===== src/rtl/play_rate_sequencer_if.sv =====
// SRAM read-port bundle between the playback sequencer (master) and the SRAM controller (slave).
interface play_rate_sequencer_if #(
    parameter int unsigned ADDR_W = 20,
    parameter int unsigned DATA_W = 16
) ();
    logic              rd_req;
    logic [ADDR_W-1:0] rd_addr;
    logic [DATA_W-1:0] rd_data;
    logic              rd_valid;

    modport master (output rd_req, output rd_addr, input rd_data, input rd_valid);
    modport slave  (input rd_req, input rd_addr, output rd_data, output rd_valid);
endinterface


===== src/rtl/play_rate_sequencer.sv =====
// Variable-rate playback scheduler: per DAC sample request, fetch a new SRAM word or re-emit the held one.
// Optional build macro LINEAR_INTERP_EN: linear interpolation between words at slow speeds.
module play_rate_sequencer #(
    parameter int unsigned ADDR_W = 20,
    parameter int unsigned DATA_W = 16
) (
    input  logic                   clk,
    input  logic                   rst,
    input  logic [2:0]             top_state,
    input  logic [3:0]             play_speed,
    input  logic [ADDR_W-1:0]      end_addr,
    input  logic                   sample_req,
    play_rate_sequencer_if.master  sram,
    output logic [DATA_W-1:0]      out_data,
    output logic                   out_valid,
    output logic                   done,
    output logic                   overrun
);
    localparam int unsigned AW1 = ADDR_W + 1;

    typedef enum logic [2:0] {
        S_IDLE, S_FETCH, S_WAIT, S_EMIT
`ifdef LINEAR_INTERP_EN
        , S_FETCH2, S_WAIT2
`endif
    } state_t;

    function automatic logic [3:0] step_of(input logic [3:0] c);
        return (c >= 4'd9) ? 4'(c - 4'd7) : 4'd1;
    endfunction

    function automatic logic [3:0] hold_of(input logic [3:0] c);
        return (c >= 4'd1 && c <= 4'd7) ? 4'(c + 4'd1) : 4'd1;
    endfunction

    state_t            state_q, state_d;
    logic [AW1-1:0]    addr_q, addr_d;
    logic [DATA_W-1:0] held_q, held_d;
    logic [2:0]        hold_cnt_q, hold_cnt_d;
    logic [3:0]        speed_q, speed_d;
    logic              rd_req_q, rd_req_d;
    logic [ADDR_W-1:0] rd_addr_q, rd_addr_d;
    logic [DATA_W-1:0] out_data_q, out_data_d;
    logic              out_valid_q, out_valid_d;
    logic              done_q, done_d;
    logic              ended_q, ended_d;
    logic              overrun_q, overrun_d;
    logic              discard_q, discard_d;

    logic [2:0]        hold_eff_c;
    logic              past_end_c;
    logic              commit_c;
    logic [DATA_W-1:0] hold_val_c;

    assign hold_eff_c = (play_speed == speed_q) ? hold_cnt_q : 3'd0;
    assign past_end_c = addr_q > {1'b0, end_addr};

`ifdef LINEAR_INTERP_EN
    localparam int SMAX = (2 ** (DATA_W - 1)) - 1;
    localparam int SMIN = -(2 ** (DATA_W - 1));

    logic [DATA_W-1:0]   next_q, next_d;
    logic [3:0]          k_c;
    logic signed [31:0]  kr_c;
    logic signed [DATA_W:0] diff_c;
    logic signed [31:0]  sum_c;

    function automatic logic [12:0] recip(input logic [3:0] n);
        case (n)
            4'd2:    return 13'd2048;
            4'd3:    return 13'd1365;
            4'd4:    return 13'd1024;
            4'd5:    return 13'd819;
            4'd6:    return 13'd683;
            4'd7:    return 13'd585;
            4'd8:    return 13'd512;
            default: return 13'd4096;
        endcase
    endfunction

    function automatic logic is_slow(input logic [3:0] c);
        return (c >= 4'd1 && c <= 4'd7);
    endfunction

    // Interpolated sample k of N: prev + ((next-prev)*k*round(4096/N)) >>> 12, saturated.
    always_comb begin
        k_c    = 4'(hold_of(speed_q) - {1'b0, hold_eff_c});
        kr_c   = $signed(32'(k_c) * 32'(recip(hold_of(speed_q))));
        diff_c = $signed({next_q[DATA_W-1], next_q}) - $signed({held_q[DATA_W-1], held_q});
        sum_c  = 32'($signed(held_q)) + ((32'(diff_c) * kr_c) >>> 12);
        if (sum_c > SMAX)      hold_val_c = DATA_W'(SMAX);
        else if (sum_c < SMIN) hold_val_c = DATA_W'(SMIN);
        else                   hold_val_c = sum_c[DATA_W-1:0];
    end
`else
    assign hold_val_c = held_q;
`endif

    always_ff @(posedge clk or negedge rst) begin
        if (!rst) begin
            state_q     <= S_IDLE;
            addr_q      <= '0;
            held_q      <= '0;
            hold_cnt_q  <= '0;
            speed_q     <= '0;
            rd_req_q    <= 1'b0;
            rd_addr_q   <= '0;
            out_data_q  <= '0;
            out_valid_q <= 1'b0;
            done_q      <= 1'b0;
            ended_q     <= 1'b0;
            overrun_q   <= 1'b0;
            discard_q   <= 1'b0;
`ifdef LINEAR_INTERP_EN
            next_q      <= '0;
`endif
        end else begin
            state_q     <= state_d;
            addr_q      <= addr_d;
            held_q      <= held_d;
            hold_cnt_q  <= hold_cnt_d;
            speed_q     <= speed_d;
            rd_req_q    <= rd_req_d;
            rd_addr_q   <= rd_addr_d;
            out_data_q  <= out_data_d;
            out_valid_q <= out_valid_d;
            done_q      <= done_d;
            ended_q     <= ended_d;
            overrun_q   <= overrun_d;
            discard_q   <= discard_d;
`ifdef LINEAR_INTERP_EN
            next_q      <= next_d;
`endif
        end
    end

    always_comb begin
        state_d     = state_q;
        addr_d      = addr_q;
        held_d      = held_q;
        hold_cnt_d  = hold_cnt_q;
        speed_d     = speed_q;
        rd_req_d    = 1'b0;
        rd_addr_d   = rd_addr_q;
        out_data_d  = out_data_q;
        out_valid_d = 1'b0;
        done_d      = 1'b0;
        ended_d     = ended_q;
        overrun_d   = overrun_q;
        discard_d   = discard_q;
        commit_c    = 1'b0;
`ifdef LINEAR_INTERP_EN
        next_d      = next_q;
`endif
        // The first rd_valid after an abandoned read belongs to that read.
        if (sram.rd_valid && discard_q) discard_d = 1'b0;

        if (top_state != 3'b010) begin
            if (state_q != S_IDLE && state_q != S_EMIT) discard_d = discard_q | ~sram.rd_valid;
            state_d = S_IDLE;
            if (top_state == 3'b011) begin
                if (sample_req) begin
                    out_valid_d = 1'b1;
                    out_data_d  = '0;
                end
            end else begin
                addr_d     = '0;
                hold_cnt_d = '0;
                held_d     = '0;
                ended_d    = 1'b0;
                overrun_d  = 1'b0;
`ifdef LINEAR_INTERP_EN
                next_d     = '0;
`endif
            end
        end else begin
            if (play_speed != speed_q) hold_cnt_d = '0;
            if (sample_req && state_q != S_IDLE) overrun_d = 1'b1;
            case (state_q)
                S_IDLE: begin
                    if (sample_req) begin
                        if (hold_eff_c != 3'd0) begin
                            out_valid_d = 1'b1;
                            out_data_d  = hold_val_c;
                            hold_cnt_d  = 3'(hold_eff_c - 3'd1);
                        end else if (past_end_c) begin
                            out_valid_d = 1'b1;
                            out_data_d  = '0;
                            done_d      = ~ended_q;
                            ended_d     = 1'b1;
                        end else begin
                            state_d    = S_FETCH;
                            rd_req_d   = 1'b1;
                            rd_addr_d  = addr_q[ADDR_W-1:0];
                            speed_d    = play_speed;
                            hold_cnt_d = '0;
                        end
                    end
                end
                S_FETCH: state_d = S_WAIT;
                S_WAIT: begin
                    if (sram.rd_valid && !discard_q) begin
                        held_d = sram.rd_data;
`ifdef LINEAR_INTERP_EN
                        if (is_slow(speed_q) && (addr_q + AW1'(1)) <= {1'b0, end_addr}) begin
                            state_d   = S_FETCH2;
                            rd_req_d  = 1'b1;
                            rd_addr_d = ADDR_W'(addr_q + AW1'(1));
                        end else begin
                            next_d   = '0;
                            commit_c = 1'b1;
                        end
`else
                        commit_c = 1'b1;
`endif
                    end
                end
`ifdef LINEAR_INTERP_EN
                S_FETCH2: state_d = S_WAIT2;
                S_WAIT2: begin
                    if (sram.rd_valid && !discard_q) begin
                        next_d   = sram.rd_data;
                        commit_c = 1'b1;
                    end
                end
`endif
                default: state_d = S_IDLE;
            endcase

            // Fetch complete: emit the new word and advance by the latched speed.
            if (commit_c) begin
                state_d     = S_EMIT;
                out_valid_d = 1'b1;
                out_data_d  = held_d;
                addr_d      = addr_q + AW1'(step_of(speed_q));
                hold_cnt_d  = 3'(hold_of(speed_q) - 4'd1);
            end
        end
    end

    assign sram.rd_req  = rd_req_q;
    assign sram.rd_addr = rd_addr_q;
    assign out_data     = out_data_q;
    assign out_valid    = out_valid_q;
    assign done         = done_q;
    assign overrun      = overrun_q;
endmodule


===== src/flat_wrapper.sv =====
// flat-port wrapper written by rule: the top's interface ports become plain ports
module play_rate_sequencer_flat 
#(
    parameter int unsigned ADDR_W = 20,
    parameter int unsigned DATA_W = 16
)
  (clk, rst, top_state, play_speed, end_addr, sample_req, out_data, out_valid, done, overrun, sram_rd_req, sram_rd_addr, sram_rd_data, sram_rd_valid);
  play_rate_sequencer_if #(.ADDR_W(ADDR_W), .DATA_W(DATA_W)) sram_i ();
  input  logic clk;
  input  logic rst;
  input  logic [2:0] top_state;
  input  logic [3:0] play_speed;
  input  logic [ADDR_W-1:0] end_addr;
  input  logic sample_req;
  output logic [DATA_W-1:0] out_data;
  output logic out_valid;
  output logic done;
  output logic overrun;
  output wire logic [$bits(sram_i.rd_req)-1:0] sram_rd_req;
  output wire logic [$bits(sram_i.rd_addr)-1:0] sram_rd_addr;
  input wire logic [$bits(sram_i.rd_data)-1:0] sram_rd_data;
  input wire logic [$bits(sram_i.rd_valid)-1:0] sram_rd_valid;
  assign sram_rd_req = sram_i.rd_req;
  assign sram_rd_addr = sram_i.rd_addr;
  assign sram_i.rd_data = sram_rd_data;
  assign sram_i.rd_valid = sram_rd_valid;
  play_rate_sequencer #(.ADDR_W(ADDR_W), .DATA_W(DATA_W)) u_core (.clk(clk), .rst(rst), .top_state(top_state), .play_speed(play_speed), .end_addr(end_addr), .sample_req(sample_req), .sram(sram_i), .out_data(out_data), .out_valid(out_valid), .done(done), .overrun(overrun));
endmodule

===== config.mk =====
export PLATFORM = ihp-sg13g2
export DESIGN_NAME = play_rate_sequencer_flat
export DESIGN_NICKNAME = d
export VERILOG_FILES = /design/src/rtl/play_rate_sequencer_if.sv /design/src/rtl/play_rate_sequencer.sv /design/src/flat_wrapper.sv
export SDC_FILE = /design/constraint.sdc
export NUM_CORES = 1
export LEC_CHECK = 0
export BUFFER_PORTS_ARGS = -buffer_cell sg13g2_buf_2
export CORE_ASPECT_RATIO = 0.6
export CORE_UTILIZATION = 52
export CTS_BUF_LIST = sg13g2_buf_8
export DETAILED_ROUTE_END_ITERATION = 8
export PLACE_DENSITY_LB_ADDON = 0.12
export SLEW_MARGIN = 20
export SYNTH_ARGS = -nofsm -noshare
export SYNTH_HDL_FRONTEND = slang
export SYNTH_SLANG_ARGS = --single-unit

===== constraint.sdc =====
create_clock -name clk -period 1.8 [get_ports clk]
set_input_delay 0.18 -clock clk [delete_from_list [all_inputs] [get_ports clk]]
set_output_delay 0.18 -clock clk [all_outputs]
set_load 0.01 [all_outputs]

==> impl_summary.log, run 1 <==
[metrics] Metal2 Track Usage GR: 0.186
[metrics] number of pins with negative max-slew slack in the final report: 0
[metrics] number of max-fanout violations in the final report: 1
[metrics] number of I/O pins: 87
[metrics] Design Power: 0.00414 W
[metrics] Worst Setup Start Kind: register
[metrics] wire length of the first global-routing pass: 26500 um
[metrics] Avg Vias per Cell: 6.01
[metrics] Sinks on Clock Net: 88
[metrics] final design instance area without fill: 0.00990 mm2
[metrics] sequential-to-total area share from yosys stat: 0.496
[metrics] Clk pin slew, worst setup/hold paths: 0.03 ns
[metrics] final std cells w/o fill: 633
[metrics] minimum setup slack among reg-to-reg paths: 0.11 ns
[metrics] num rows: 26
[metrics] path type of the worst min-delay path: in2reg
[metrics] share of post-route cells with drive strength above 1: 0.196
[metrics] DR WL/cell: 26.6 um
[metrics] slew at the pin closest to its max-slew limit: 0.293 ns
[metrics] cell area reported after detailed placement: 0.00939 mm2
[metrics] maximum number of pins on one net before global-route repair: 17
[metrics] Top delay family on crit path: simple AND/OR/NAND/NOR gates
[metrics] core area: 0.0164 mm2
[metrics] critical setup path kind: reg2reg
[metrics] sum of overflow across all layers after global routing: 0
[metrics] Clock Latency Late Sink: 0.23 ns
[metrics] endpoint of the worst register-to-register path: u_core.out_data[5]$_DFFE_PN0P_
[metrics] Initial Util: 0.531
[metrics] number of different library cells in the post-synthesis netlist: 36
[metrics] critical-path cell list: nand2b_1 -> nand4_1 -> nor4_2 -> nand2_2 -> or2_1 -> a221oi_1 -> buf_1 -> buf_2 -> mux2_1
[metrics] placed cell count: 603
[metrics] Endpoint, Worst Hold: u_core.held_q[11]$_DFFE_PN0P_
[metrics] number of flip-flops and latches in the synthesized netlist: 88
[metrics] global routing's busiest layer: Metal2
[metrics] H-tree levels: 4
[metrics] number of max-cap violations: 0
[metrics] final layout net count: 674
[metrics] layout overhead on the synthesized area: 13.8%
[metrics] Die Width: 202 um
[metrics] top fanout value on the critical path: 8
[metrics] average cell area after synthesis: 17.5 um2
[metrics] number of well taps: 0
[metrics] final weighted congestion in routability-driven placement: 0.497
[metrics] utilization after layout: 0.605
[metrics] post-route DRC violation count: 0
[metrics] share of the clock period used by the worst path: 0.939
[metrics] kind of end point of the critical path: register
[metrics] Final setup violation count: 0
[metrics] TritonCTS clock tree: done
[metrics] Layout Skew: 0.00343 ns
[metrics] starting DRC count in detailed routing: 211
[metrics] DIE HEIGHT: 135 um
[metrics] depth of the worst hold-timing path: 3
[metrics] deepest clock path buffer count: 2
[metrics] outcome: finished, violations left
[metrics] arrival time reported for the critical path endpoint: 1.80 ns
[metrics] via count of the first global-routing pass: 4118
[metrics] global-route track usage on Metal4: 0.00120
[metrics] Critical Path RT: 1.91 ns
[metrics] Pleak: 450 nW
[metrics] power per standard cell area: 419 mW/mm2
[metrics] violated checks: max-fanout violations
[metrics] yosys warns: 1
[metrics] final total negative setup slack: 0 ns
[metrics] GR Metal3 Demand/Resource: 0.156
[metrics] vias post-DR: 3803
[metrics] count of endpoints failing hold in the final timing report: 0
[metrics] hold path start: sram_rd_data[11]
[metrics] Critical Path Max Stage Delay: 0.25 ns
[metrics] cells on worst reg2reg path: 9
[metrics] drt total wl: 16800 um
[metrics] overall routing resource usage: 0.0851
[metrics] Die Area: 0.0273 mm2
[metrics] worst vdd rail ir drop: 0.00475 V
[metrics] post-route minimum period: 1.69 ns
[metrics] fill cell count: 906
[metrics] HPWL after DPL: 13300 um
[metrics] antenna violation net count after detailed routing: 0
[metrics] Post-Syn Instances: 496
[metrics] CP bufs+invs: 2
[metrics] Netlist Area Pre-Place: 0.00869 mm2
[metrics] slew margin rel.: 0.883
[metrics] net count after synthesis: 543
[metrics] Max Clk Rate: 591 MHz
[metrics] Num CTS Buffers: 17
[metrics] clk root buf: buf_8
[metrics] Detailed Routing Iterations Pass 1: 4
[metrics] dominant register cell in the synthesized netlist: dfrbpq_1
[metrics] beginning of the worst register-to-register path: u_core.addr_q[15]$_DFFE_PN0P_
[metrics] antenna violations before repair: 0
[metrics] setup repair after global routing missed its margin: true
[metrics] Slowest cell on crit path: dfrbpq_1
[metrics] Antenna Cells: 0
[metrics] quantity of I/O buffers inserted on ports: 86
## registers in the layout, indices dropped and copies added (netlist names), 2 cells and up
signal               flops
u_core.addr_q           21
u_core.sram.rd_addr     20
u_core.held_q           16
u_core.out_data         16
u_core.speed_q           4
u_core.hold_cnt_q        3
u_core.state_q           2
## worst max path at each step
stage,from,end,slack [ns],depth (start not counted)
5_1_grt,u_core.addr_q[15]$_DFFE_PN0P_,u_core.out_data[11]$_DFFE_PN0P_,-0.02,9
6_report,u_core.addr_q[15]$_DFFE_PN0P_,u_core.out_data[5]$_DFFE_PN0P_,0.11,9
2_1_floorplan,u_core.addr_q[19]$_DFFE_PN0P_,u_core.out_data[0]$_DFFE_PN0P_,0.31,10
3_3_place_gp,end_addr[11],u_core.sram.rd_addr[12]$_DFFE_PN0P_,0.09,10
4_1_cts,u_core.addr_q[11]$_DFFE_PN0P_,u_core.sram.rd_addr[15]$_DFFE_PN0P_,0.06,8
3_5_place_dp,end_addr[11],u_core.sram.rd_addr[15]$_DFFE_PN0P_,0.03,10
## cells in the mapped netlist (5+ instances only)
cell | number | area, um2
buf_4 | 6 | 87.1
a22oi_1 | 20 | 217
a21oi_1 | 30 | 272
nand3b_1 | 5 | 63.5
dfrbpq_1 | 88 | 4310
and4_1 | 5 | 72.6
mux2_1 | 35 | 635
buf_2 | 5 | 45.4
buf_8 | 6 | 142
nor4_1 | 6 | 65.3
a21o_1 | 5 | 63.5
nor2_1 | 24 | 174
xnor2_1 | 9 | 131
nor2b_1 | 18 | 163
and2_1 | 7 | 63.5
or3_1 | 7 | 88.9
mux2_2 | 5 | 99.8
o21ai_1 | 27 | 245
nand2b_1 | 26 | 236
xor2_1 | 14 | 203
nand2_1 | 56 | 406
inv_1 | 29 | 158
nand3_1 | 8 | 72.6
buf_1 | 16 | 116
nor3_1 | 6 | 54.4
nand4_1 | 11 | 120
## worst register-to-register path, stage by stage (launching register included)
cell,delay [ns]
dfrbpq_1,0.25
nand2b_1,0.11
nand4_1,0.15
nor4_2,0.23
nand2_2,0.08
or2_1,0.12
a221oi_1,0.15
buf_1,0.13
buf_2,0.16
mux2_1,0.19
## cell usage in the layout, fill, tap and decap left out, drive strengths merged
cell type	netlist	routed
buf	36	165
dfrbpq	88	88
nand2	58	58
mux2	40	40
inv	29	37
a21oi	31	31
o21ai	27	27
nand2b	26	26
nor2	26	26
a22oi	20	20
nor2b	18	18
xor2	14	14
nand4	11	11
xnor2	9	9
nand3	8	8
nor4	8	8
or3	7	7
and2	7	7
nor3	6	6
nand3b	5	5
a21o	5	5
and4	5	5
a221oi	4	4
or2	4	4
and3	2	2
or4	2	2
## cell type report
cell class / instances / area, um2 / area share
Multi-Input combinational cell: 343 / 3720 / 0.376
Clock inverter: 8 / 43.5 / 0.00440
Clock buffer: 17 / 401 / 0.0405
Sequential cell: 88 / 4310 / 0.436
Timing Repair Buffer: 148 / 1260 / 0.127
Inverter: 29 / 158 / 0.0160
## per-stage QoR
| stage | hold WS, ns | setup WS (ns) |
|---|---|---|
| after floorplan | 0.236 | 0.315 |
| after global placement | 0.251 | 0.0950 |
| after detailed placement | 0.252 | 0.0331 |
| after CTS | 0.120 | 0.0639 |
| after global routing | 0.117 | -0.0157 |
| final | 0.131 | 0.109 |
## kinds of logic (layout without fill, tap and decap cells)
| group | Yosys count | after routing | synth area share |
|---|---|---|---|
| xor gates and xnor gates | 23 | 23 | 0.0384 |
| and+or+nand+nor | 193 | 193 | 0.202 |
| muxes | 40 | 40 | 0.0845 |
| buffers and inverters | 65 | 202 | 0.0787 |
| DFF | 88 | 88 | 0.496 |
| AOI/OAI and AO/OA | 87 | 87 | 0.100 |
## report_power, final
group	total (W)	internal, W	switching, W
combinational	0.000242	0.000110	0.000132
clock	0.00121	0.000701	0.000511
sequential	0.00269	0.00267	0.0000170
total	0.00414	0.00348	0.000660
## timing repair
action | CTS | global route
gates resized for setup | 0 | 2
setup endpoints to repair | 0 | 40
hold buffers | 0 | 0
setup buffers | 0 | 5
## routing by layer
metal   up-vias  routed length [um]
Metal1     2028                   -
Metal2     1719                7940
Metal3       56                8660
Metal4        0                 236
Metal5        -                   0
Power figures use the tool's default switching activity.
==> run 2, diff against run 1 <==
==> constraint.sdc (replaced) <==
create_clock -name clk -period 1.76 [get_ports clk]
set_input_delay 0.176 -clock clk [delete_from_list [all_inputs] [get_ports clk]]
set_output_delay 0.176 -clock clk [all_outputs]
set_load 0.01 [all_outputs]
==> impl_summary.log, run 2 (synthesized netlist as in run 1, its figures left out) <==
[metrics] overall routing resource usage: 0.0863
[metrics] HPWL after DPL: 13500 um
[metrics] final weighted congestion in routability-driven placement: 0.497
[metrics] Die Width: 202 um
[metrics] starting DRC count in detailed routing: 256
[metrics] drt total wl: 16900 um
[metrics] Clk pin slew, worst setup/hold paths: 0.03 ns
[metrics] final std cells w/o fill: 636
[metrics] Die Area: 0.0273 mm2
[metrics] layout overhead on the synthesized area: 14.6%
[metrics] path type of the worst min-delay path: in2reg
[metrics] share of the clock period used by the worst path: 0.911
[metrics] largest reg by FF count: u_core.addr_q
[metrics] post-route minimum period: 1.60 ns
[metrics] Layout Skew: 0.00324 ns
[metrics] TritonCTS clock tree: done
[metrics] deepest clock path buffer count: 2
[metrics] slew at the pin closest to its max-slew limit: 0.267 ns
[metrics] worst vdd rail ir drop: 0.00977 V
[metrics] vias post-DR: 3869
[metrics] number of max-cap violations: 0
[metrics] Detailed Routing Iterations Pass 1: 4
[metrics] count of endpoints failing hold in the final timing report: 0
[metrics] number of max-fanout violations in the final report: 1
[metrics] placed cell count: 604
[metrics] relative contribution of the clock network to total power: 0.291
[metrics] critical setup path kind: reg2reg
[metrics] slew margin rel.: 0.894
[metrics] kind of end point of the critical path: register
[metrics] final layout net count: 677
[metrics] Design Power: 0.00424 W
[metrics] Max Clk Rate: 624 MHz
[metrics] outcome: finished, violations left
[metrics] violated checks: max-fanout violations
[metrics] final total negative setup slack: 0 ns
[metrics] cell internal power dissipation: 0.00357 W
[metrics] antenna violations before repair: 0
[metrics] post-placement setup slack: -0.0327 ns
[metrics] core area: 0.0164 mm2
[metrics] maximum number of pins on one net before global-route repair: 17
[metrics] H-tree levels: 4
[metrics] max reg flops: 21
[metrics] setup ws final: 0.157 ns
[metrics] share of post-route cells with drive strength above 1: 0.211
[metrics] via count of the first global-routing pass: 4115
[metrics] most common cell after layout, fill and taps aside: buf_2
[metrics] num rows: 26
[metrics] leading cell types in the layout, fill and taps excluded: 90 x buf_2, 82 x dfrbpq_1, 56 x nand2_1
[metrics] sum of overflow across all layers after global routing: 0
[metrics] Initial Util: 0.531
[metrics] minimum setup slack among reg-to-reg paths: 0.16 ns
[metrics] routed length on Metal4: 336 um
[metrics] Num CTS Buffers: 17
[metrics] clk root buf: buf_8
[metrics] Avg Vias per Cell: 6.08
[metrics] power share of the sequential group: 0.647
[metrics] antenna violation net count after detailed routing: 0
[metrics] number of pins with negative max-slew slack in the final report: 0
[metrics] length of routed Metal3 wiring: 8530 um
[metrics] top fanout value on the critical path: 6
[metrics] sum of routed wire segments on Metal2: 8070 um
[metrics] power per standard cell area: 425 mW/mm2
[metrics] Worst Setup Start Kind: register
[metrics] Critical Path RT: 1.87 ns
[metrics] combinational power share: 0.062
[metrics] Pleak: 454 nW
[metrics] Sinks on Clock Net: 88
[metrics] switching power as a share of total power: 0.158
[metrics] Final setup violation count: 0
[metrics] Antenna Cells: 0
[metrics] Clock Latency Late Sink: 0.23 ns
[metrics] number of I/O pins: 87
[metrics] wire length of the first global-routing pass: 26600 um
[metrics] DR WL/cell: 26.6 um
[metrics] DIE HEIGHT: 135 um
[metrics] arrival time reported for the critical path endpoint: 1.72 ns
[metrics] quantity of I/O buffers inserted on ports: 86
[metrics] post-route DRC violation count: 0
[metrics] net switching power of the design: 0.000671 W
[metrics] number of well taps: 0
[run 2: worst max-delay path, cell delays in order (launching register included)]
cell	delay (ns)
dfrbpq_1	0.23
o21ai_1	0.21
nor4_1	0.10
a221oi_1	0.22
buf_1	0.12
o21ai_1	0.08
a21oi_2	0.14
buf_8	0.12
buf_8	0.08
mux2_2	0.17
[run 2: metrics by stage]
step	area, um2	hold WS, ns	util
finish	9970	0.118	0.609
detailed placement	9430	0.261	0.576
global route	9970	0.106	0.609
global placement	9430	0.259	0.576
CTS	9870	0.104	0.603
floorplan	8690	0.236	-
[run 2: worst paths after layout]
check | from | to | cells past startpoint
worst min register to register | u_core.ended_q$_DFFE_PN0P_ | u_core.done$_DFF_PN0_ | 1
max in group asynchronous | rst | u_core.sram.rd_addr[11]$_DFFE_PN0P_ | 3
worst min-delay path | sram_rd_data[12] | u_core.held_q[12]$_DFFE_PN0P_ | 3
worst max-delay path | u_core.addr_q[6]$_DFFE_PN0P_ | u_core.sram.rd_addr[0]$_DFFE_PN0P_ | 9
min in group asynchronous | rst | u_core.out_data[0]$_DFFE_PN0P_ | 1
worst max register to register | u_core.addr_q[6]$_DFFE_PN0P_ | u_core.sram.rd_addr[0]$_DFFE_PN0P_ | 9
[run 2: what timing repair did]
action	4_1_cts	5_1_grt
endpoints found under the hold margin	0	0
endpoints found under the setup margin	0	39
setup buffers	0	7
hold buffers	0	0
gates resized for setup	0	13
[run 2: cell type report]
cell class | count | area, um2
flip-flops and latches | 88 | 4320
repair buffers | 151 | 1330
inverters | 29 | 158
fillers | 861 | 6400
clock buffers | 17 | 401
clock inverters | 8 | 43.5
multi-input cells | 343 | 3710
[run 2: layer usage]
layer	share of wire	vias up	GRT usage
Metal5	0	-	0
Metal1	-	2037	-
Metal3	0.50	75	0.154
Metal2	0.48	1757	0.195
Metal4	0.020	0	0.00137
[run 2: power groups by stage]
stage / logic, W / registers [W] / clock network [W]
after floorplan: 0.000160 / 0.00277 / 0
after global placement: 0.000252 / 0.00277 / 0
after detailed placement: 0.000257 / 0.00277 / 0
after CTS: 0.000258 / 0.00274 / 0.00125
after global routing: 0.000291 / 0.00274 / 0.00133
final: 0.000263 / 0.00274 / 0.00123
==> run 3, diff against run 2 <==
--- a/config.mk
+++ b/config.mk
@@ -11,6 +11,7 @@
 export CTS_BUF_LIST = sg13g2_buf_8
 export DETAILED_ROUTE_END_ITERATION = 8
 export PLACE_DENSITY_LB_ADDON = 0.12
+export RECOVER_POWER = 100
 export SLEW_MARGIN = 20
 export SYNTH_ARGS = -nofsm -noshare
 export SYNTH_HDL_FRONTEND = slang
==> impl_summary.log, run 3 (synthesized netlist as in run 1, its figures left out) <==
[metrics] slew at the pin closest to its max-slew limit: 0.263 ns
[metrics] final design instance area without fill: 0.00989 mm2
[metrics] DIE HEIGHT: 135 um
[metrics] number of pins with negative max-slew slack in the final report: 0
[metrics] Max Clk Rate: 621 MHz
[metrics] max reg flops: 21
[metrics] wire length of the first global-routing pass: 26600 um
[metrics] fill cell count: 876
[metrics] Worst Setup Start Kind: register
[metrics] drt total wl: 16900 um
[metrics] antenna violation net count after detailed routing: 0
[metrics] Sinks on Clock Net: 88
[metrics] Detailed Routing Iterations Pass 1: 4
[metrics] deepest clock path buffer count: 2
[metrics] Design Power: 0.00424 W
[metrics] share of the clock period used by the worst path: 0.914
[metrics] share of post-route cells with drive strength above 1: 0.143
[metrics] Critical Path RT: 1.87 ns
[metrics] DR WL/cell: 26.6 um
[metrics] WHS: 0.118 ns
[metrics] post-route DRC violation count: 0
[metrics] Die Width: 202 um
[metrics] core area: 0.0164 mm2
[metrics] final layout net count: 677
[metrics] overall routing resource usage: 0.0863
[metrics] antenna violations before repair: 0
[metrics] Pleak: 454 nW
[metrics] H-tree levels: 4
[metrics] Metal2 Track Usage GR: 0.195
[metrics] vias post-DR: 3857
[metrics] kind of end point of the critical path: register
[metrics] quantity of I/O buffers inserted on ports: 86
[metrics] cell area reported after detailed placement: 0.00943 mm2
[metrics] arrival time reported for the critical path endpoint: 1.72 ns
[metrics] final weighted congestion in routability-driven placement: 0.497
[metrics] num rows: 26
[metrics] number of max-cap violations: 0
[metrics] global-route track usage on Metal4: 0.00137
[metrics] largest reg by FF count: u_core.addr_q
[metrics] starting DRC count in detailed routing: 237
[metrics] leading cell types in the layout, fill and taps excluded: 97 x buf_1, 82 x dfrbpq_1, 56 x nand2_1
[metrics] number of max-fanout violations in the final report: 1
[metrics] Num CTS Buffers: 17
[metrics] number of I/O pins: 87
[metrics] maximum number of pins on one net before global-route repair: 17
[metrics] Layout Skew: 0.00326 ns
[metrics] count of endpoints failing hold in the final timing report: 0
[metrics] sum of overflow across all layers after global routing: 0
[metrics] power per standard cell area: 429 mW/mm2
[metrics] post-route minimum period: 1.61 ns
[metrics] hold-fix buffer count after cts: 0
[metrics] outcome: finished, violations left
[metrics] Die Area: 0.0273 mm2
[metrics] critical setup path kind: reg2reg
[metrics] top fanout value on the critical path: 7
[metrics] HPWL after DPL: 13500 um
[metrics] clk root buf: buf_8
[metrics] Initial Util: 0.531
[metrics] Avg Vias per Cell: 6.06
[metrics] Clock Latency Late Sink: 0.23 ns
[metrics] global routing's busiest layer: Metal2
[metrics] number of well taps: 0
[metrics] violated checks: max-fanout violations
[metrics] GR Metal3 Demand/Resource: 0.154
[metrics] slew margin rel.: 0.895
[metrics] Final setup violation count: 0
[metrics] TritonCTS clock tree: done
[metrics] Clk pin slew, worst setup/hold paths: 0.03 ns
[metrics] path type of the worst min-delay path: in2reg
[metrics] Antenna Cells: 0
[metrics] worst vdd rail ir drop: 0.00975 V
[metrics] layout overhead on the synthesized area: 13.7%
[metrics] most common cell after layout, fill and taps aside: buf_1
[metrics] via count of the first global-routing pass: 4115
==> run 3: changes by cell type in the layout (fill, tap and decap cells not counted) <==
cell	before	now
nor2_2	2	1
buf_1	55	97
nor2_1	24	25
buf_2	90	48
==> run 3: per-layer routing <==
| metal | vias up | wire length (um) |
|---|---|---|
| Metal1 | 2038 | - |
| Metal2 | 1743 | 8050 |
| Metal3 | 76 | 8490 |
| Metal4 | 0 | 355 |
| Metal5 | - | 0 |
==> run 3: path summary, 6_finish.rpt <==
kind                       slack, ns  cells past startpoint                            endpoint                          from
setup / recovery                0.15                      9  u_core.sram.rd_addr[8]$_DFFE_PN0P_  u_core.addr_q[6]$_DFFE_PN0P_
hold / removal                  0.12                      3       u_core.held_q[12]$_DFFE_PN0P_              sram_rd_data[12]
setup reg to reg                0.15                      9  u_core.sram.rd_addr[8]$_DFFE_PN0P_  u_core.addr_q[6]$_DFFE_PN0P_
hold reg to reg                 0.27                      1               u_core.done$_DFF_PN0_    u_core.ended_q$_DFFE_PN0P_
max in group asynchronous       0.95                      3        u_core.addr_q[9]$_DFFE_PN0P_                           rst
min in group asynchronous       0.25                      1      u_core.out_data[0]$_DFFE_PN0P_                           rst
==> run 3: layout make-up <==
class / count / area, um2 / share of cell area
clock buffers: 17 / 401 / 0.0406
clock inverters: 8 / 43.5 / 0.00440
inverters: 29 / 158 / 0.0160
multi-input cells: 343 / 3710 / 0.375
flip-flops and latches: 88 / 4320 / 0.437
repair buffers: 151 / 1250 / 0.127
==> run 3: stage by stage <==
stage / utilization / std cells / setup TNS, ns / setup WS, ns
CTS: 0.603 / 629 / 0 / 0.0244
global route: 0.604 / 636 / -0.217 / -0.0226
detailed placement: 0.576 / 604 / -0.345 / -0.0327
floorplan: - / 496 / 0 / 0.275
global placement: 0.576 / 604 / -0.389 / -0.0325
finish: 0.604 / 636 / 0 / 0.151
==> run 3: critical path, cell delays in order (launching register included) <==
cell	delay, ns
dfrbpq_1	0.23
o21ai_1	0.22
nor4_1	0.10
a221oi_1	0.23
buf_1	0.12
o21ai_1	0.08
a21oi_2	0.14
buf_8	0.12
buf_8	0.09
mux2_1	0.16
==> run 3: power by group <==
part	internal (W)	switching (W)
clock network	0.000717	0.000517
registers	0.00273	0.0000123
logic	0.000120	0.000142
total	0.00357	0.000672
==> run 3: timing repair <==
action	4_1_cts	5_1_grt
resized for setup	0	13
setup buffers	0	7
endpoints found under the setup margin	0	39
